This design was run with modified .lib files in place of the original ASAP7 PDK's. Gate delays, capacitances and power were changed (see the excerpt below), so these are not the results of the original ASAP7. The PDK's .lef, .gds and wire RC files are unchanged.

## src/rtl/uart_pkg.sv

```systemverilog
// uart_pkg: state encoding and framing constants shared by the UART RX and TX sides.
package uart_pkg;
  typedef enum logic [2:0] {IDLE, START, DATA, PARITY, STOP} rx_state_t;
  localparam logic START_BIT = 1'b0;
  localparam logic STOP_BIT = 1'b1;
  function automatic logic maj3(input logic a, input logic b, input logic c);
    return (a & b) | (a & c) | (b & c);
  endfunction
endpackage

```

## src/rtl/uart_rx_sampler.sv

```systemverilog
// uart_rx_sampler: RX synchroniser, bit-period edge counter and bit sampling.
// UART_RX_MAJORITY_VOTE_EN selects 2-of-3 voting around mid-bit instead of a single sample.
module uart_rx_sampler #(
  parameter int PRE_W = 6
) (
  input  logic             clk,
  input  logic             rst_n,
  input  logic             rx_in,
  input  logic             active,
  input  logic [PRE_W-1:0] pre,
  output logic             rx_s,
  output logic             sample_stb,
  output logic             sample_bit,
  output logic             bit_end
);
  logic rx_m;
  logic [PRE_W-1:0] edge_cnt, half;
  assign half = pre >> 1;
  assign bit_end = active && edge_cnt == pre - 1'b1;
  // Synchroniser resets to idle-high so reset release never looks like a start bit.
  always_ff @(posedge clk or negedge rst_n)
    if (!rst_n) {rx_s, rx_m} <= 2'b11;
    else {rx_s, rx_m} <= {rx_m, rx_in};
  always_ff @(posedge clk or negedge rst_n)
    if (!rst_n) edge_cnt <= '0;
    else edge_cnt <= (!active || bit_end) ? '0 : edge_cnt + 1'b1;
`ifdef UART_RX_MAJORITY_VOTE_EN
  logic v0, v1;
  always_ff @(posedge clk or negedge rst_n)
    if (!rst_n) {v0, v1} <= 2'b11;
    else begin
      if (edge_cnt == half - 1'b1) v0 <= rx_s;
      if (edge_cnt == half) v1 <= rx_s;
    end
  assign sample_stb = active && edge_cnt == half + 1'b1;
  assign sample_bit = uart_pkg::maj3(v0, v1, rx_s);
`else
  assign sample_stb = active && edge_cnt == half;
  assign sample_bit = rx_s;
`endif
endmodule

```

## src/rtl/uart_rx.sv

```systemverilog
// uart_rx: oversampling UART receiver with optional parity and parity/stop error pulses.
// UART_RX_MAJORITY_VOTE_EN (in uart_rx_sampler) enables majority-vote bit sampling.
module uart_rx import uart_pkg::*; #(
  parameter int width = 8,
  parameter int PRE_W = 6
) (
  input  logic             CLK_RX,
  input  logic             RST_RX,
  input  logic             RX_IN,
  input  logic [PRE_W-1:0] PRESCALE,
  input  logic             PAR_EN,
  input  logic             PAR_TYP,
  output logic [width-1:0] P_DATA,
  output logic             DATA_VALID,
  output logic             PAR_ERR,
  output logic             STP_ERR
);
  localparam int BW = $clog2(width + 1);
  localparam logic [BW-1:0] LAST = BW'(width - 1);
  rx_state_t state, next;
  logic rx_s, sample_stb, sample_bit, bit_end;
  logic armed, par_en_q, par_typ_q, par_bad;
  logic start_det, last_bit, stop_smp, stp_bad, par_fail, good;
  logic [PRE_W-1:0] pre_q;
  logic [BW-1:0] bit_cnt;
  logic [width-1:0] shift;
  uart_rx_sampler #(.PRE_W(PRE_W)) u_sampler (
    .clk(CLK_RX), .rst_n(RST_RX), .rx_in(RX_IN), .active(state != IDLE), .pre(pre_q),
    .rx_s(rx_s), .sample_stb(sample_stb), .sample_bit(sample_bit), .bit_end(bit_end)
  );
  always_ff @(posedge CLK_RX or negedge RST_RX)
    if (!RST_RX) state <= IDLE;
    else state <= next;
  always_comb begin
    next = state;
    case (state)
      IDLE:    next = start_det ? START : IDLE;
      START:   next = (sample_stb && sample_bit != START_BIT) ? IDLE : bit_end ? DATA : START;
      DATA:    next = (bit_end && last_bit) ? (par_en_q ? PARITY : STOP) : DATA;
      PARITY:  next = bit_end ? STOP : PARITY;
      STOP:    next = sample_stb ? IDLE : STOP;
      default: next = IDLE;
    endcase
  end
  always_comb begin
    start_det = state == IDLE && armed && rx_s == START_BIT;
    last_bit = bit_cnt == LAST;
    stop_smp = state == STOP && sample_stb;
    stp_bad = stop_smp && sample_bit != STOP_BIT;
    par_fail = stop_smp && par_bad;
    good = stop_smp && !stp_bad && !par_fail;
  end
  always_ff @(posedge CLK_RX or negedge RST_RX)
    if (!RST_RX) begin
      {pre_q, par_en_q, par_typ_q, par_bad, bit_cnt, shift} <= '0;
      {P_DATA, DATA_VALID, PAR_ERR, STP_ERR} <= '0;
      armed <= 1'b1;
    end else begin
      if (start_det) begin
        pre_q <= PRESCALE;
        par_en_q <= PAR_EN;
        par_typ_q <= PAR_TYP;
        par_bad <= 1'b0;
        bit_cnt <= '0;
      end
      if (state == DATA && sample_stb) shift <= {sample_bit, shift[width-1:1]};
      if (state == DATA && bit_end) bit_cnt <= last_bit ? '0 : bit_cnt + 1'b1;
      if (state == PARITY && sample_stb) par_bad <= sample_bit != (^shift ^ par_typ_q);
      // A bad stop disarms start detection so a held-low line (break) cannot restart a frame.
      armed <= stp_bad ? 1'b0 : (rx_s | armed);
      DATA_VALID <= good;
      PAR_ERR <= par_fail;
      STP_ERR <= stp_bad;
      if (good) P_DATA <= shift;
    end
endmodule
```

## config.mk

```make
export PLATFORM = asap7
export DESIGN_NAME = uart_rx
export DESIGN_NICKNAME = d
export VERILOG_FILES = /design/src/rtl/uart_pkg.sv /design/src/rtl/uart_rx_sampler.sv /design/src/rtl/uart_rx.sv
export SDC_FILE = /design/constraint.sdc
export NUM_CORES = 1
export LEC_CHECK = 0
export BC_NLDM_LIB_FILES = /design/modified/asap7sc7p5t_AO_RVT_FF_nldm_211120.lib /design/modified/asap7sc7p5t_INVBUF_RVT_FF_nldm_220122.lib /design/modified/asap7sc7p5t_OA_RVT_FF_nldm_211120.lib /design/modified/asap7sc7p5t_SIMPLE_RVT_FF_nldm_211120.lib /design/modified/asap7sc7p5t_SEQ_RVT_FF_nldm_220123.lib
export BUFFER_PORTS_ARGS = -buffer_cell BUFx2_ASAP7_75t_R
export CORE_MARGIN = 0.5
export CORE_UTILIZATION = 64
export CORNER = BC
export CTS_CLUSTER_SIZE = 16
export DETAILED_ROUTE_END_ITERATION = 10
export PLACE_DENSITY = 0.91
export SYNTH_ARGS = -nofsm -noshare
export SYNTH_HDL_FRONTEND = slang
export SYNTH_SLANG_ARGS = --single-unit
```

## constraint.sdc

```tcl
# times in ps, capacitances in fF
create_clock -name CLK_RX -period 430 [get_ports CLK_RX]
set_input_delay 86 -clock CLK_RX [delete_from_list [all_inputs] [get_ports CLK_RX]]
set_output_delay 86 -clock CLK_RX [all_outputs]
set_load 5 [all_outputs]
```

## asap7_excerpts/config.mk

```make
# Some lines of asap7/config.mk
# The design's config.mk overrides what is set with ?=.
export DONT_USE_CELLS          = *x1p*_ASAP7* *xp*_ASAP7*
export DONT_USE_CELLS          += SDF* ICG*
export PLACE_DENSITY ?= 0.60
export MIN_ROUTING_LAYER       ?= M2
export MIN_CLK_ROUTING_LAYER   ?= M4
export MAX_ROUTING_LAYER       ?= M7
```

## asap7_excerpts/tech.lef

```lef
# Some lines of asap7/lef/asap7_tech_1x_201209.lef
LAYER M2
  TYPE ROUTING ;
  DIRECTION HORIZONTAL ;
  WIDTH 0.018 ;
  PITCH 0.045 0.036 ;
END M2
LAYER M3
  TYPE ROUTING ;
  DIRECTION VERTICAL ;
  PITCH 0.036 ;
  WIDTH 0.018 ;
END M3
LAYER M4
  TYPE ROUTING ;
  DIRECTION HORIZONTAL ;
  PITCH 0.048 ;
  WIDTH 0.024 ;
END M4
LAYER M5
  TYPE ROUTING ;
  DIRECTION VERTICAL ;
  PITCH 0.048 ;
  WIDTH 0.024 ;
END M5
LAYER M6
  TYPE ROUTING ;
  DIRECTION HORIZONTAL ;
  PITCH 0.064 ;
  WIDTH 0.032 ;
END M6
LAYER M7
  TYPE ROUTING ;
  DIRECTION VERTICAL ;
  PITCH 0.064 ;
  WIDTH 0.032 ;
  TYPE ROUTING ;
  DIRECTION VERTICAL ;
END M7
# Some lines of asap7/lef/asap7sc7p5t_28_R_1x_220121a.lef
SITE asap7sc7p5t
  CLASS CORE ;
  SIZE 0.054 BY 0.270 ;
END asap7sc7p5t
```

## asap7_excerpts/setRC.tcl

```tcl
# Some lines of asap7/setRC.tcl
# kohm/um and fF/um, for estimates until the routed wires are extracted.
set_layer_rc -layer M2 -resistance 4.62311E-02 -capacitance 1.84542E-01
set_layer_rc -layer M3 -resistance 3.63251E-02 -capacitance 1.53955E-01
set_layer_rc -layer M4 -resistance 2.03083E-02 -capacitance 1.89434E-01
set_layer_rc -layer M5 -resistance 1.93005E-02 -capacitance 1.71593E-01
set_layer_rc -layer M6 -resistance 1.18619E-02 -capacitance 1.76146E-01
set_layer_rc -layer M7 -resistance 1.25311E-02 -capacitance 1.47030E-01
set_wire_rc -signal -resistance 3.23151E-02 -capacitance 1.73323E-01
set_wire_rc -clock -resistance 5.13971E-02 -capacitance 1.44549E-01
```

## asap7_excerpts/modified/cells.lib

```liberty
/* modified .lib (not the original values) */
/* An excerpt, not the whole library; the values are the modified ones that the flow read. Cells:
   for some kinds of gate, the type with the most total area after synthesis of run 1. Some cells of
   the worst setup path after synthesis of run 1 are included. Delay tables are given for some arcs
   of that path, cut to the rows and columns near its slews and loads. The other tables are samples,
   cut to their first index points. Units and nominal conditions, the same in each file, are given
   once. Everything else is left out. */
/* /design/modified/asap7sc7p5t_AO_RVT_FF_nldm_211120.lib (modified) */
library (asap7sc7p5t_AO_RVT_FF_nldm_211120) {
  delay_model : table_lookup;
  capacitive_load_unit (1,ff);
  leakage_power_unit : "1pW";
  time_unit : "1ps";
  voltage_unit : "1V";
  nom_voltage : 0.77;
  lu_table_template (delay_template_7x7_x1) {
    variable_1 : input_net_transition;
    variable_2 : total_output_net_capacitance;
  }
  cell (AO21x1_ASAP7_75t_R) {
    area : 0.08748;
    leakage_power () {
      value : 127.944;
    }
    pin (Y) {
      direction : output;
      function : "(A1 * A2) + (B)";
      max_capacitance : 46.08;
      timing () {
        related_pin : "A1";
        timing_sense : positive_unate;
        timing_type : combinational;
        cell_rise (delay_template_7x7_x1) {
          index_1 ("5, 10");
          index_2 ("0.72, 1.44, 2.88");
          values ( \
            "16.3663, 19.3855, 24.7935", \
            "17.5317, 20.5558, 25.9565" \
          );
        }
      }
    }
    pin (A1) {
      direction : input;
      capacitance : 0.874211;
    }
    pin (A2) {
      direction : input;
      capacitance : 0.894184;
    }
    pin (B) {
      direction : input;
      capacitance : 0.894593;
    }
  }
}
/* /design/modified/asap7sc7p5t_INVBUF_RVT_FF_nldm_220122.lib (modified) */
library (asap7sc7p5t_INVBUF_RVT_FF_nldm_211120) {
  lu_table_template (delay_template_7x7_x1) {
    variable_1 : input_net_transition;
    variable_2 : total_output_net_capacitance;
  }
  cell (BUFx2_ASAP7_75t_R) {
    area : 0.0729;
    leakage_power () {
      value : 113.072;
    }
    pin (Y) {
      direction : output;
      function : "A";
      max_capacitance : 92.16;
    }
    pin (A) {
      direction : input;
      capacitance : 0.703991;
    }
  }
  cell (BUFx3_ASAP7_75t_R) {
    area : 0.08748;
    pin (Y) {
      direction : output;
      function : "A";
      max_capacitance : 92.16;
      timing () {
        related_pin : "A";
        timing_sense : positive_unate;
        timing_type : combinational;
        cell_rise (delay_template_7x7_x1) {
          index_1 ("5, 10, 20, 40");
          index_2 ("5.76, 11.52, 23.04");
          values ( \
            "18.5938, 24.7057, 36.5307", \
            "20.3141, 26.4172, 38.2438", \
            "23.4536, 29.5073, 41.3378", \
            "27.6696, 33.8294, 45.6075" \
          );
        }
      }
    }
    pin (A) {
      direction : input;
      capacitance : 0.846086;
    }
  }
  cell (BUFx6f_ASAP7_75t_R) {
    area : 0.1458;
    pin (Y) {
      direction : output;
      function : "A";
      max_capacitance : 184.32;
      timing () {
        related_pin : "A";
        timing_sense : positive_unate;
        timing_type : combinational;
        cell_rise (delay_template_7x7_x1) {
          index_1 ("10, 20");
          index_2 ("5.76, 11.52");
          values ( \
            "16.6121, 19.9609", \
            "19.5501, 22.9134" \
          );
        }
      }
    }
    pin (A) {
      direction : input;
      capacitance : 1.62646;
    }
  }
  cell (INVx1_ASAP7_75t_R) {
    area : 0.04374;
    leakage_power () {
      value : 40.4441;
    }
    pin (Y) {
      direction : output;
      function : "!A";
      max_capacitance : 46.08;
      timing () {
        related_pin : "A";
        timing_sense : negative_unate;
        timing_type : combinational;
        cell_rise (delay_template_7x7_x1) {
          index_1 ("5, 10, 20");
          index_2 ("0.72, 1.44, 2.88");
          values ( \
            "6.58952, 9.09509, 14.0014", \
            "8.46473, 11.2287, 16.1129", \
            "11.1185, 14.7899, 20.5751" \
          );
        }
      }
    }
    pin (A) {
      direction : input;
      capacitance : 0.820459;
    }
  }
}
/* /design/modified/asap7sc7p5t_OA_RVT_FF_nldm_211120.lib (modified) */
library (asap7sc7p5t_OA_RVT_FF_nldm_211120) {
  lu_table_template (delay_template_7x7_x1) {
    variable_1 : input_net_transition;
    variable_2 : total_output_net_capacitance;
  }
  cell (OA21x2_ASAP7_75t_R) {
    area : 0.10206;
    leakage_power () {
      value : 165.75;
    }
    pin (Y) {
      direction : output;
      function : "(A1 * B) + (A2 * B)";
      max_capacitance : 92.16;
      timing () {
        related_pin : "A2";
        timing_sense : positive_unate;
        timing_type : combinational;
        cell_rise (delay_template_7x7_x1) {
          index_1 ("5, 10, 20, 40");
          index_2 ("1.44, 2.88");
          values ( \
            "13.5407, 15.8008", \
            "14.7674, 17.0271", \
            "17.1937, 19.4476", \
            "20.5133, 22.8259" \
          );
        }
      }
    }
    pin (A1) {
      direction : input;
      capacitance : 0.840966;
    }
    pin (A2) {
      direction : input;
      capacitance : 0.881946;
    }
    pin (B) {
      direction : input;
      capacitance : 0.865397;
    }
  }
}
/* /design/modified/asap7sc7p5t_SIMPLE_RVT_FF_nldm_211120.lib (modified) */
library (asap7sc7p5t_SIMPLE_RVT_FF_nldm_250407) {
  lu_table_template (delay_template_7x7) {
    variable_1 : input_net_transition;
    variable_2 : total_output_net_capacitance;
  }
  power_lut_template (power_template_7x7) {
    variable_1 : input_transition_time;
    variable_2 : total_output_net_capacitance;
  }
  cell (AND3x1_ASAP7_75t_R) {
    area : 0.08748;
    cell_leakage_power : 89.6304;
    leakage_power () {
      value : 89.6304;
    }
    pin (Y) {
      direction : output;
      function : "(A * B * C)";
      max_capacitance : 46.08;
      internal_power () {
        related_pin : "C";
        rise_power (power_template_7x7) {
          index_1 ("5, 10, 20");
          index_2 ("0.72, 1.44");
          values ( \
            "0.2897, 0.297567", \
            "0.281158, 0.28894", \
            "0.273232, 0.278323" \
          );
        }
      }
    }
    pin (A) {
      direction : input;
      capacitance : 0.685988;
    }
    pin (B) {
      direction : input;
      capacitance : 0.643069;
    }
    pin (C) {
      direction : input;
      capacitance : 0.677688;
    }
  }
  cell (AND4x1_ASAP7_75t_R) {
    area : 0.10206;
    pin (Y) {
      direction : output;
      function : "(A * B * C * D)";
      max_capacitance : 46.08;
      timing () {
        related_pin : "D";
        timing_sense : positive_unate;
        timing_type : combinational;
        cell_rise (delay_template_7x7) {
          index_1 ("10, 20, 40");
          index_2 ("0.72, 1.44, 2.88");
          values ( \
            "23.2445, 26.2731, 31.3509", \
            "24.3366, 27.3648, 32.4387", \
            "25.8445, 28.9477, 34.1052" \
          );
        }
      }
    }
    pin (A) {
      direction : input;
      capacitance : 0.69047;
    }
    pin (B) {
      direction : input;
      capacitance : 0.644552;
    }
    pin (C) {
      direction : input;
      capacitance : 0.642717;
    }
    pin (D) {
      direction : input;
      capacitance : 0.661559;
    }
  }
  cell (NAND2x1_ASAP7_75t_R) {
    area : 0.08748;
    cell_leakage_power : 132.171;
    leakage_power () {
      value : 132.171;
    }
    pin (Y) {
      direction : output;
      function : "(!A) + (!B)";
      max_capacitance : 46.08;
      timing () {
        related_pin : "A";
        timing_sense : negative_unate;
        timing_type : combinational;
        cell_rise (delay_template_7x7) {
          index_1 ("5, 10");
          index_2 ("0.72, 1.44");
          values ( \
            "10.7794, 13.5625", \
            "13.0576, 15.8574" \
          );
        }
      }
    }
    pin (A) {
      direction : input;
      capacitance : 1.06819;
    }
    pin (B) {
      direction : input;
      capacitance : 1.06974;
    }
  }
  cell (NOR2x1_ASAP7_75t_R) {
    area : 0.08748;
    cell_leakage_power : 64.2221;
    leakage_power () {
      value : 64.2221;
    }
    pin (Y) {
      direction : output;
      function : "(!A * !B)";
      max_capacitance : 46.08;
      timing () {
        related_pin : "A";
        timing_sense : negative_unate;
        timing_type : combinational;
        cell_rise (delay_template_7x7) {
          index_1 ("5, 10");
          index_2 ("0.72, 1.44, 2.88");
          values ( \
            "5.90341, 7.54702, 10.7617", \
            "6.96379, 8.65986, 11.8906" \
          );
        }
      }
    }
    pin (A) {
      direction : input;
      capacitance : 1.30733;
    }
    pin (B) {
      direction : input;
      capacitance : 1.32503;
    }
  }
  cell (OR3x1_ASAP7_75t_R) {
    area : 0.08748;
    cell_leakage_power : 80.0874;
    leakage_power () {
      value : 80.0874;
    }
    pin (Y) {
      direction : output;
      function : "(A) + (B) + (C)";
      max_capacitance : 46.08;
      timing () {
        related_pin : "A";
        timing_sense : positive_unate;
        timing_type : combinational;
        cell_rise (delay_template_7x7) {
          index_1 ("5, 10, 20");
          index_2 ("0.72, 1.44, 2.88");
          values ( \
            "13.9797, 16.8925, 22.3521", \
            "15.9491, 18.8656, 24.3356", \
            "18.639, 21.5975, 27.1425" \
          );
        }
      }
    }
    pin (A) {
      direction : input;
      capacitance : 0.849804;
    }
    pin (B) {
      direction : input;
      capacitance : 0.797143;
    }
    pin (C) {
      direction : input;
      capacitance : 0.840148;
    }
  }
  cell (TIEHIx1_ASAP7_75t_R) {
    area : 0.04374;
    cell_leakage_power : 1.79888;
    leakage_power () {
      value : 1.79888;
    }
    pin (H) {
      direction : output;
      function : "1";
    }
  }
  cell (XNOR2x2_ASAP7_75t_R) {
    area : 0.16038;
    cell_leakage_power : 166.714;
    leakage_power () {
      value : 166.714;
    }
    pin (Y) {
      direction : output;
      function : "(A * B) + (!A * !B)";
      max_capacitance : 92.16;
      timing () {
        related_pin : "B";
        timing_sense : non_unate;
        timing_type : combinational;
        cell_rise (delay_template_7x7) {
          index_1 ("20, 40, 80, 160");
          index_2 ("1.44, 2.88");
          values ( \
            "25.1138, 27.4464", \
            "28.8235, 31.1585", \
            "34.1808, 36.5278", \
            "41.8547, 44.2221" \
          );
        }
      }
      internal_power () {
        related_pin : "B";
        rise_power (power_template_7x7) {
          index_1 ("5, 10");
          index_2 ("1.44, 2.88, 5.76");
          values ( \
            "1.38376, 1.4056, 1.42413", \
            "1.37054, 1.39107, 1.41074" \
          );
        }
      }
    }
    pin (A) {
      direction : input;
      capacitance : 1.19046;
    }
    pin (B) {
      direction : input;
      capacitance : 1.11577;
    }
  }
}
/* /design/modified/asap7sc7p5t_SEQ_RVT_FF_nldm_220123.lib (modified) */
library (asap7sc7p5t_SEQ_RVT_FF_nldm_220123) {
  lu_table_template (delay_template_7x7) {
    variable_1 : input_net_transition;
    variable_2 : total_output_net_capacitance;
  }
  power_lut_template (passive_power_template_7x1) {
    variable_1 : input_transition_time;
  }
  cell (DFFASRHQNx1_ASAP7_75t_R) {
    area : 0.37908;
    leakage_power () {
      value : 196.391;
    }
    pin (QN) {
      direction : output;
      function : "IQN";
      max_capacitance : 46.08;
      timing () {
        related_pin : "CLK";
        timing_sense : non_unate;
        timing_type : rising_edge;
        cell_rise (delay_template_7x7) {
          index_1 ("5, 10, 20");
          index_2 ("2.88, 5.76");
          values ( \
            "45.8423, 55.4236", \
            "47.3551, 56.9343", \
            "50.0357, 59.6179" \
          );
        }
      }
    }
    pin (CLK) {
      direction : input;
      capacitance : 0.508184;
      internal_power () {
        when : "(!D * !RESETN * !SETN * !QN)";
        rise_power (passive_power_template_7x1) {
          index_1 ("5, 10");
          values ( \
            "0.344535, 0.33955" \
          );
        }
      }
    }
    pin (D) {
      direction : input;
      capacitance : 0.629663;
    }
    pin (RESETN) {
      direction : input;
      capacitance : 0.810938;
    }
    pin (SETN) {
      direction : input;
      capacitance : 1.1761;
    }
    ff (IQN,IQNN) {
      clear : "!SETN";
      clocked_on : "CLK";
      next_state : "!D";
      preset : "!RESETN";
    }
  }
}
```

The following results are with the modified .lib, not the original.
---- After elaboration in Yosys (flattened, before gate mapping) ----
Cells that the tools add are included.
word-level totals
  word-level logic and storage cells ...... 67
  register bits ........................... 44
  input bits .............................. 11
  output and inout port bits .............. 11
cells by class
  $add $sub $neg .......................... 3
  eq/ne operators ......................... 8
  muxes and demuxes ....................... 15
  bitwise gates (word level) .............. 3
  reduce and logical (&&, ||, !) cells .... 23
operators with widths
  cell                                                                   count
  3-bit case mux with 5 select lines                                     1
  1-bit logical AND                                                      14
  3-bit two-way mux                                                      4
  4-bit two-way mux                                                      3
  8-bit XOR reduction                                                    1
  6-bit by 1-bit adder with 6-bit output, second input constant          1
  3-bit by 2-bit equality test with 1-bit output, second input constant  2
  6-bit by 5-bit equality test with 1-bit output                         1
  6-bit equality test                                                    1
  6-bit two-way mux                                                      1
  6-bit by 1-bit subtractor with 6-bit output, second input constant     1
  4-bit by 1-bit adder with 4-bit output, second input constant          1
  4-bit by 3-bit equality test with 1-bit output, second input constant  1
  1-bit two-way mux                                                      4
  2-bit two-way mux                                                      2
  2-bit nonzero test                                                     2
  3-bit by 1-bit equality test with 1-bit output, second input constant  1
  3-bit equality test, second input constant                             1
  1-bit logical NOT                                                      3
  3-bit logical NOT                                                      1
  3-bit nonzero test                                                     1
  1-bit logical OR                                                       1
  1-bit inequality test                                                  1
  1-bit NOT                                                              1
  2 further kinds                                                        2

---- Longest topological paths before layout ----
Gate-level depths: netlist of run 1.
  depth in word-level cells ............... 7
  depth in mapped cells ................... 10
  gate-level depth less buffers ........... 6

---- Cells and area by module ----
A second synthesis of run 1 with hierarchy kept.
unflattened totals
  cells, all modules ...................... 224
  area, all modules ....................... 34.248 µm²
modules (own cells, without submodules)
  module           cells each  times used  area an instance (µm²)  seq. area each (µm²)
  uart_rx          166         1           25.559                  13.647
  uart_rx_sampler  58          1           8.690                   3.033

---- Least setup slack after synthesis of run 1 ----
No wires, ideal clock.
  kind .................................... register to register
  start ................................... register u_sampler.edge_cnt[1]
  end ..................................... register P_DATA[0]
  path buffers ............................ 3
  setup time .............................. 14.5 ps
  cell stages (with the launch flop) ...... 9
  clock period less this slack ............ 246.6 ps
  data required time ...................... 415.5 ps
  arrival ................................. 232.1 ps
  slack ................................... 183.4 ps
  cells stage by stage .................... DFFASRHQNx1 > XNOR2x2 > AND4x1 > AND4x1 > BUFx3 > AND4x1 > BUFx6f > BUFx12f > OA21x2
between the ends
  cells in the longest elaborated chain, start to end .. 7
  elaborated cells on any way between the ends .. 9
  classes of those cells .................. eq/ne: 1; reduce/logical: 8
ends and longest elaborated chain
  what                                              RTL line               RTL
  from (decl)                                       uart_rx_sampler.sv:17  logic [PRE_W-1:0] edge_cnt, half;
  from (signal assigned)                            uart_rx_sampler.sv:26  else edge_cnt <= (!active || bit_end) ? '0 : edge_cnt + 1'b1;
  6-bit by 5-bit equality test with 1-bit output *  uart_rx_sampler.sv:38  assign sample_stb = active && edge_cnt == half;
  1-bit logical AND *                               uart_rx_sampler.sv:38
  1-bit logical AND *                               uart_rx.sv:48          stop_smp = state == STOP && sample_stb;
  1-bit logical AND                                 uart_rx.sv:49          stp_bad = stop_smp && sample_bit != STOP_BIT;
  1-bit logical NOT                                 uart_rx.sv:51          good = stop_smp && !stp_bad && !par_fail;
  1-bit logical AND                                 uart_rx.sv:51
  1-bit logical AND *                               uart_rx.sv:51
  net good                                          uart_rx.sv:23          logic start_det, last_bit, stop_smp, stp_bad, par_fail, good;
  to (signal assigned)                              uart_rx.sv:74          if (good) P_DATA <= shift;
  to (decl)                                         uart_rx.sv:13          output logic [width-1:0] P_DATA,
Mark *: on every way through the listed nets, which the timed path passes. The rest lies on a longest branch.
A chain may end at the register's enable or synchronous reset.

---- Worst setup path in the final report of run 1 ----
  start ................................... register u_sampler.edge_cnt[0]
  end ..................................... register P_DATA[5]
between the ends
  cells in the longest elaborated chain, start to end .. 7
  elaborated cells on any way between the ends .. 9
  classes of those cells .................. eq/ne: 1; reduce/logical: 8
ends and longest elaborated chain
  what                                              RTL line
  6-bit by 5-bit equality test with 1-bit output *  uart_rx_sampler.sv:38
  1-bit logical AND *                               uart_rx_sampler.sv:38
  1-bit logical AND *                               uart_rx.sv:48
  1-bit logical AND                                 uart_rx.sv:49
  1-bit logical NOT                                 uart_rx.sv:51
  1-bit logical AND                                 uart_rx.sv:51
  1-bit logical AND *                               uart_rx.sv:51
Every way passes the cells marked *; elsewhere a longest branch is shown, timed or not.

---- The excerpt's cells in the synthesized netlist of run 1 ----
cells by type
  cell              count  total area (µm²)
  DFFASRHQNx1       44     16.680
  XNOR2x2           17     2.726
  AND3x1            19     1.662
  AO21x1            16     1.400
  NAND2x1           14     1.225
  INVx1             26     1.137
  NOR2x1            13     1.137
  AND4x1            10     1.021
  OA21x2            10     1.021
  OR3x1             5      0.437
  BUFx2             5      0.364
  BUFx6f            2      0.292
  BUFx3             1      0.087
  TIEHIx1           1      0.044
  other types (15)  40     5.176
  total             223    34.409

---- Slew, load and delay along the worst setup path after synthesis of run 1 ----
No wires, ideal clock.
start of the path
  kind .................................... register to register
  clock arrival at the launching flip-flop .. 0.0 ps
arc by arc
  cell         arc      transitions  input transition (ps)  load (fF)  arc delay (ps)  output arrival (ps)
  DFFASRHQNx1  CLK->QN  rise->rise   0.0                    5.71       53.7            53.7
  XNOR2x2      B->Y     rise->rise   43.1                   0.64       27.9            81.7
  AND4x1       C->Y     rise->rise   7.7                    0.66       22.5            104.2
  AND4x1       D->Y     rise->rise   10.8                   0.85       23.9            128.0
  BUFx3        A->Y     rise->rise   12.0                   6.71       21.9            150.0
  AND4x1       C->Y     rise->rise   19.0                   1.63       28.1            178.1
  BUFx6f       A->Y     rise->rise   17.3                   10.65      21.6            199.7
  BUFx12f      A->Y     rise->rise   16.4                   9.88       18.6            218.3
  OA21x2       A2->Y    rise->rise   11.1                   0.63       13.8            232.1
end of the path
  arrival ................................. 232.1 ps
  data required time ...................... 415.5 ps
  slack ................................... 183.4 ps

The following results are with the modified .lib, not the original.
==> flow_summary.toml, run 1 <==
[drt]
wl_m2_um = 171
drc_errors = 0
wire_per_inst_um = 1.45
first_iter_violations = 30
dr.pass1.iters = 2
vias_per_cell = 6.17
wl_m3_um = 266
num_vias = 2099
route.m4.wl_um = 46
postRouteAntennaNets = 0
routed_wl_um = 493

[die]
die-area_um2 = 69.4
start_util = 0.647
die_w_um = 8.33
die_h_um = 8.33
fp-row-count = 27
num_io_pins = 22
fp.coreArea_um2 = 53.1

[placed_design]
gp_congestion = 0.507
port_buffers = 21
pre_cts_slack_ps = 123
dpl.hpwl_um = 369

[timing]
skew_ps = 5.11
setup_viol = 0
worst_hold_slack_ps = 33.7
hold_viol = 0
tightest_slew_ps = 166
slew_headroom = 0.481
rsz0062_at_grt = "false"
drv_slew = 0
tns_ps = 0
period_minus_slack_ps = 316
fin_ws_ps = 114
post-route-period-util = 0.735
fmax_ghz = 3.17

[clock_tree]
cts_num_sinks = 44
cts.htree.levels = 2
clk_latency_ps = 48
postCtsSetupRepairBufs = 0
clk_pin_slew_worst_paths_ps = 30
cts-resized-gates = 0
max-clock-path-buffers = 2
numCtsBuffers = 5
cts_tree = "done"
hold_buffers = 0
clockRootBuffer = "BUFx2"

[global_routing]
grt_overflow = 0
grt_pass1_vias = 1950
grt_usage = 0.0961
grt_max_degree = 45
grt_first_pass_wirelength_um = 844

[yosys]
synthDistinctLibCells = 29
yosysMostFrequentCell = "DFFASRHQNx1"
synth_warnings = 1
yosys_register_bits = 44
ys.flop_type = "DFFASRHQNx1"
synthCells = 223
yosys.area.top_type = "DFFASRHQNx1"
yosysTopAreaCellShare = 0.485
yosysSeqAreaShare = 0.485
ys_async_sr_fraction = 1.00
netlist_top_cells_area = "DFFASRHQNx1 48%, XNOR2x2 7.9%, AND3x1 4.8%, AO21x1 4.1%, NAND2x1 3.6%"
yosys-top-cells-count = "44 x DFFASRHQNx1, 26 x INVx1, 19 x AND3x1"
syn_area_um2 = 34.4
syn_avg_cell_area_um2 = 0.154

[critical_path]
cp.required_ps = 464
cp_top_family = "simple AND/OR/NAND/NOR gates"
cp.buffers_inverters = 0
crit_path_frequent_cell = "AND4x1"
critPathArrivalTime_ps = 350
crit_path_max_incr_delay_ps = 85
crit_type = "reg2reg"
end_kind = "flip-flop"
crit_slowest_cell = "AND4x1"
crit_fanout = 17
crit_path_start_kind = "flip-flop"
worstPathCellList = "XNOR2x1, AND4x1, AND4x1, AND4x1, OA21x2"

[power]
vdd_ir_drop_max_uv = 3750
leakagePower_uw = 0.0244
finalPower_uw = 651
power_density_mw_per_mm2 = 16600

[worst_hold_path]
hold_path.class = "reg2reg"

[cells_and_area]
n_antenna_cell = 0
area_growth_syn_to_layout_pct = 13.6
nets = 296
drive_gt1_frac = 0.259
fillers = 262

[status]
status = "finished clean"

[job]
timing.max_cap.violations = 0
==> cells in the final DEF (no fill, tap or decap), drive strengths merged <==
cell type  Yosys  layout
NOR2          13      13
NOR3           2       2
DFFASRHQN     44      44
OA33           1       1
XOR2           5       5
OA211          3       3
OAI21          3       3
OA21          10      10
NAND3          3       3
OR4            3       3
NAND2         17      17
XNOR2         18      18
TIEHI          1      44
AND2           3       3
INV           27      27
AND5           1       1
BUF            9      29
AND4          10      10
AOI21          8       8
OR2            2       2
AND3          19      19
OR3            5       5
AO21          16      16
==> path summary, 6_finish.rpt <==
check | from | to | slack [ps] | cells after the start
max | u_sampler.edge_cnt[0] | P_DATA[5] | 114 | 5
max in group asynchronous | RST_RX | armed | 294 | 1
min in group asynchronous | RST_RX | DATA_VALID | 67 | 1
max reg2reg | u_sampler.edge_cnt[0] | P_DATA[5] | 114 | 5
min | u_sampler.rx_m | u_sampler.rx_s | 34 | 1
min reg2reg | u_sampler.rx_m | u_sampler.rx_s | 34 | 1
==> per-layer routing <==
layer	share of wire	vias to the layer above	GRT usage
M1	-	814	-
M2	0.35	1132	0.224
M3	0.54	139	0.197
M4	0.093	14	0.0231
M5	0.020	0	0.0266
M6	0	0	0
M7	0	-	0
==> logic make-up after synthesis <==
logic type | synth area share
and+or+nand+nor | 0.220
DFF | 0.485
AOI/OAI and AO/OA | 0.122
buffers and inverters | 0.0640
xor gates and xnor gates | 0.108
other | 0.00127
==> power breakdown <==
part / internal, uW / switching [uW] / leakage [uW]
clock: 30.4 / 47.3 / 0.000594
sequential: 172 / 70.7 / 0.00482
combinational: 198 / 132 / 0.0190
total: 401 / 250 / 0.0244
==> state kept, by name (all words and copies together) (netlist names), 3 cells and up <==
signal	cells
bit_cnt	4
shift	8
state	3
u_sampler.edge_cnt	6
P_DATA	8
pre_q	6
==> cell type report <==
class                      instances  area [um2]  area share
timing repair buffer              21        1.53      0.0392
clock buffer                       8       0.685      0.0175
inverter                          27        1.20      0.0306
sequential                        44        16.7       0.427
tap                               54        1.57      0.0403
multi-input combinational        142        15.5       0.396
tie                               44        1.92      0.0493
==> through the flow <==
stage,utilization,instance area [um2],cells
2_1_floorplan,-,36.3,266
3_3_place_gp,0.722,38.4,332
3_5_place_dp,0.722,38.4,332
4_1_cts,0.735,39.1,340
5_1_grt,0.735,39.1,340
6_report,0.735,39.1,340
(Power assumes the default switching activity.)
==> run 2, diff against run 1 <==
--- a/config.mk
+++ b/config.mk
@@ -8,11 +8,11 @@
 export BC_NLDM_LIB_FILES = /design/modified/asap7sc7p5t_AO_RVT_FF_nldm_211120.lib /design/modified/asap7sc7p5t_INVBUF_RVT_FF_nldm_220122.lib /design/modified/asap7sc7p5t_OA_RVT_FF_nldm_211120.lib /design/modified/asap7sc7p5t_SIMPLE_RVT_FF_nldm_211120.lib /design/modified/asap7sc7p5t_SEQ_RVT_FF_nldm_220123.lib
 export BUFFER_PORTS_ARGS = -buffer_cell BUFx2_ASAP7_75t_R
 export CORE_MARGIN = 0.5
-export CORE_UTILIZATION = 64
+export CORE_UTILIZATION = 60
 export CORNER = BC
 export CTS_CLUSTER_SIZE = 16
 export DETAILED_ROUTE_END_ITERATION = 10
-export PLACE_DENSITY = 0.91
+export PLACE_DENSITY = 0.87
 export SYNTH_ARGS = -nofsm -noshare
 export SYNTH_HDL_FRONTEND = slang
 export SYNTH_SLANG_ARGS = --single-unit
==> constraint.sdc (replaced) <==
# times in ps, capacitances in fF
create_clock -name CLK_RX -period 305 [get_ports CLK_RX]
set_input_delay 61 -clock CLK_RX [delete_from_list [all_inputs] [get_ports CLK_RX]]
set_output_delay 61 -clock CLK_RX [all_outputs]
set_load 5 [all_outputs]
The following results are with the modified .lib, not the original.
==> run 2 against run 1 <==
  * Combinational power grew 45%
  * Core utilization shrank 1.7 points
  * Wire length is 5.1% higher
  * Clock skew is 0.33 ps lower
  * Total power rose by 40%
  * Flip-flop and latch count stayed put
  * Critical path depth grew 1
  * Sequential power up 39%
  * Largest cell class unchanged
  * Highest routed layer unchanged
==> flow_summary.toml, run 2 (synthesized netlist as in run 1, its figures left out) <==
[status]
status = "finished clean"

[global_routing]
grt_pass1_vias = 1979
grt_max_degree = 45
grt_first_pass_wirelength_um = 884
grt_usage = 0.0931
grt_overflow = 0

[power]
combPwrFrac = 0.526
intPower_uw = 555
power_density_mw_per_mm2 = 23200
power_switching_uw = 356
switching_share = 0.391
pwr-share-seq = 0.371
vdd_ir_drop_max_uv = 5110
leakagePower_uw = 0.0248
pwr-share-clk = 0.102

[timing]
tns_ps = 0
period_minus_slack_ps = 271
rsz0062_at_grt = "false"
fmax_ghz = 3.69
post-route-period-util = 0.888
setup_viol = 0
slew_headroom = 0.489
tightest_slew_ps = 164
drv_slew = 0
fin_ws_ps = 34.3
skew_ps = 4.78
hold_viol = 0

[drt]
vias_per_cell = 6.24
drc_errors = 0
wire_per_inst_um = 1.51
first_iter_violations = 46
dr.pass1.iters = 3
routed_wl_um = 518
num_vias = 2147
postRouteAntennaNets = 0

[placed_design]
gp_congestion = 0.528
dpl.hpwl_um = 389
place_area_um2 = 38.8
pre_cts_slack_ps = 44.0
port_buffers = 21

[critical_path]
crit_path_start_kind = "flip-flop"
crit_type = "reg2reg"
crit_path_frequent_cell = "AND4x1"
crit_slowest_cell = "DFFASRHQNx1"
cp.required_ps = 340
crit_fanout = 17
worstPathCellList = "XNOR2x2, AND4x1, AND4x1, AND4x1, BUFx3, OA21x2"
critPathArrivalTime_ps = 305
end_kind = "flip-flop"
timing.rr.start = "u_sampler.edge_cnt[1]"
worst-r2r-cell-count = 6
cp-startpoint = "u_sampler.edge_cnt[1]"
crit_path_max_incr_delay_ps = 65

[clock_tree]
cts_num_sinks = 44
clk_latency_ps = 47
clockRootBuffer = "BUFx2"
postCtsSetupRepairBufs = 0
cts-resized-gates = 0
cts.htree.levels = 2
cts_tree = "done"
max-clock-path-buffers = 2
numCtsBuffers = 5
clk_pin_slew_worst_paths_ps = 32
hold_buffers = 0

[die]
fp-row-count = 27
die-area_um2 = 73.5
die_h_um = 8.57
start_util = 0.629
fp.coreArea_um2 = 54.7
die_w_um = 8.57
num_io_pins = 22

[worst_hold_path]
hold_path.class = "in2reg"
hp-start = "RX_IN"
hold_path_depth = 1

[cells_and_area]
final_util = 0.719
reg_top3 = "P_DATA: 8 flops, shift: 8 flops"
drive_gt1_frac = 0.269
n_antenna_cell = 0
layout_common_cells = "44 x DFFASRHQNx1, 44 x TIEHIx1, 27 x BUFx2"
area_growth_syn_to_layout_pct = 14.3
nets = 301
fillers = 284
fin_area_um2 = 39.3

[job]
timing.max_cap.violations = 0
run 2: worst paths after layout:
kind	slack, ps	endpoint
min in group asynchronous	45	pre_q[4]
worst min-delay path	11	u_sampler.rx_m
worst max register to register	34	P_DATA[4]
max in group asynchronous	196	armed
worst min register to register	35	u_sampler.rx_s
worst max-delay path	34	P_DATA[4]
run 2: stage by stage:
stage          hold WS [ps]  instances  power (uW)
2_1_floorplan          33.0        266         786
3_3_place_gp           34.1        337         816
3_5_place_dp           34.5        337         822
4_1_cts                10.2        344         912
5_1_grt                7.83        344         940
6_report               11.0        344         912
run 2: power groups by stage:
stage | clock network, uW | logic [uW] | registers [uW]
2_1_floorplan | 0 | 459 | 326
3_3_place_gp | 0 | 474 | 342
3_5_place_dp | 0 | 478 | 343
4_1_cts | 94.6 | 480 | 338
5_1_grt | 99.7 | 498 | 343
6_report | 93.4 | 480 | 338
run 2: cell type report:
type,count,area [um2],area share
sequential,44,16.7,0.424
multi-input combinational,142,15.5,0.394
timing repair buffer,26,1.97,0.0501
tie,44,1.92,0.0489
tap,54,1.57,0.0400
inverter,27,1.20,0.0304
clock buffer,6,0.437,0.0111
clock inverter,1,0.0583,0.00148
run 2: routing by layer:
layer	track usage	wire length, um
M2	0.228	196
M3	0.179	262
M4	0.0258	50
M5	0.0253	8
M6	0	0
M7	0	0
run 2: worst max-delay path, delay by kind of cell (launching register included):
| family | cells | cell delay, ps |
|---|---|---|
| simple gates | 3 | 104 |
| buf+inv | 1 | 32 |
| flops | 1 | 65 |
| xor+xnor | 1 | 29 |
| compound gates | 1 | 21 |
==> run 3, diff against run 2 <==
--- a/config.mk
+++ b/config.mk
@@ -7,6 +7,7 @@
 export LEC_CHECK = 0
 export BC_NLDM_LIB_FILES = /design/modified/asap7sc7p5t_AO_RVT_FF_nldm_211120.lib /design/modified/asap7sc7p5t_INVBUF_RVT_FF_nldm_220122.lib /design/modified/asap7sc7p5t_OA_RVT_FF_nldm_211120.lib /design/modified/asap7sc7p5t_SIMPLE_RVT_FF_nldm_211120.lib /design/modified/asap7sc7p5t_SEQ_RVT_FF_nldm_220123.lib
 export BUFFER_PORTS_ARGS = -buffer_cell BUFx2_ASAP7_75t_R
+export CORE_ASPECT_RATIO = 0.5
 export CORE_MARGIN = 0.5
 export CORE_UTILIZATION = 60
 export CORNER = BC
The following results are with the modified .lib, not the original.
==> run 3 against run 2 <==
  * Clock power rose by 40%
  * Wire length rose by 3.3%
  * Sequential power grew 2%
  * Clock skew shrank 1.7 ps
  * Via count is 1.2% higher
  * Core utilization fell by 0.37 points
  * Combinational power down 1%
  * Final area down 0.78%
==> flow_summary.toml, run 3 (synthesized netlist as in run 1, its figures left out) <==
[timing]
worst_hold_slack_ps = 9.87
slew_headroom = 0.469
setup_viol = 0
fmax_ghz = 3.76
drv_slew = 0
fin_ws_ps = 38.8
tightest_slew_ps = 170
skew_ps = 3.10
rsz0062_at_grt = "false"
post-route-period-util = 0.873
hold_viol = 0
period_minus_slack_ps = 266
tns_ps = 0

[global_routing]
grt_first_pass_wirelength_um = 887
grt_pass1_vias = 1954
grt_usage = 0.0928
grt_max_degree = 45
grt_overflow = 0

[clock_tree]
cts.htree.levels = 2
clk_pin_slew_worst_paths_ps = 22
clk_latency_ps = 50
cts_num_sinks = 44
clockRootBuffer = "BUFx4"
cts_tree = "done"
postCtsSetupRepairBufs = 0
max-clock-path-buffers = 2
hold_buffers = 0
numCtsBuffers = 5
cts-resized-gates = 0

[critical_path]
cp-startpoint = "state[1]"
cp.buffers_inverters = 2
crit_slowest_cell = "DFFASRHQNx1"
critPathArrivalTime_ps = 305
end_kind = "flip-flop"
worst-r2r-cell-count = 6
cp.required_ps = 344
timing.rr.start = "state[1]"
r2r_end = "P_DATA[3]"
crit_type = "reg2reg"
cp_top_family = "simple AND/OR/NAND/NOR gates"
crit_end = "P_DATA[3]"
cp.depth = 6
crit_path_start_kind = "flip-flop"
reg2reg_slack_ps = 39
crit_fanout = 17
crit_path_frequent_cell = "AND4x1"
crit_path_max_incr_delay_ps = 61
worstPathCellList = "AND3x1, INVx2, AND4x1, AND4x1, BUFx3, OA21x2"

[placed_design]
pre_cts_slack_ps = 44.7
port_buffers = 21
dpl.hpwl_um = 391
gp_congestion = 0.539

[power]
power_density_mw_per_mm2 = 24400
vdd_ir_drop_max_uv = 10600
leakagePower_uw = 0.0250

[cells_and_area]
area_growth_syn_to_layout_pct = 13.4
drive_gt1_frac = 0.266
fillers = 267
seq_area_um2 = 16.7
nets = 299
reg_top3 = "P_DATA: 8 flops, shift: 8 flops"
n_antenna_cell = 0
layout_common_cells = "44 x DFFASRHQNx1, 44 x TIEHIx1, 26 x INVx1"
multiInputGateArea_um2 = 15.5
final_util = 0.715

[drt]
first_iter_violations = 53
routed_wl_um = 535
dr.pass1.iters = 2
wire_per_inst_um = 1.64
postRouteAntennaNets = 0
num_vias = 2172
drc_errors = 0
vias_per_cell = 6.64

[die]
fp.coreArea_um2 = 54.6
start_util = 0.631
num_io_pins = 22
die_h_um = 6.36
die-area_um2 = 74.4
fp-row-count = 19
die_w_um = 11.7

[worst_hold_path]
hp-start = "RX_IN"
hold_path.class = "in2reg"

[job]
timing.max_cap.violations = 0

[status]
status = "finished clean"
[run 3: changes by cell type in the layout (fill, tap and decap cells not counted)]
cell	before	now
BUFx3	5	3
INVx3	0	1
BUFx2	27	22
INVx2	2	1
BUFx4	0	5
BUFx8	0	1
[run 3: worst register-to-register path, stage by stage, from the launching register on]
cell,delay [ps]
DFFASRHQNx1,61
AND3x1,30
INVx2,24
AND4x1,51
AND4x1,32
BUFx3,34
OA21x2,23
[run 3: worst min path at each step]
stage / endpoint / slack [ps] / cells past startpoint
final: u_sampler.rx_m / 10 / 1
after global routing: u_sampler.rx_m / 8 / 1
after CTS: u_sampler.rx_m / 10 / 1
after detailed placement: u_sampler.rx_s / 34 / 1
after global placement: u_sampler.rx_s / 33 / 1
after floorplan: u_sampler.rx_s / 33 / 1
[run 3: through the flow]
| step | total power (uW) | cells | instance area, um2 |
|---|---|---|---|
| floorplan | 786 | 266 | 36.3 |
| global placement | 809 | 319 | 38.2 |
| detailed placement | 819 | 319 | 38.2 |
| CTS | 948 | 327 | 39.0 |
| global route | 974 | 327 | 39.0 |
| finish | 951 | 327 | 39.0 |
[run 3: final cells by class]
type | count | area share
clock buffer | 7 | 0.0194
clock inverter | 1 | 0.00187
inverter | 27 | 0.0306
multi-input combinational | 142 | 0.397
sequential | 44 | 0.428
tap | 38 | 0.0284
tie | 44 | 0.0493
timing repair buffer | 24 | 0.0460
[run 3: metal layers]
metal | vias up | GRT usage | wire [um]
M2 | 1196 | 0.210 | 188
M6 | 0 | 0 | 0
M1 | 820 | - | -
M5 | 0 | 0.0196 | 7
M3 | 143 | 0.199 | 290
M4 | 13 | 0.0257 | 49
M7 | - | 0 | 0
[run 3: power breakdown]
| part | switching [uW] | internal (uW) | leakage (uW) |
|---|---|---|---|
| Combinational | 192 | 282 | 0.0194 |
| Sequential | 102 | 243 | 0.00482 |
| Clock | 73.3 | 57.8 | 0.000810 |
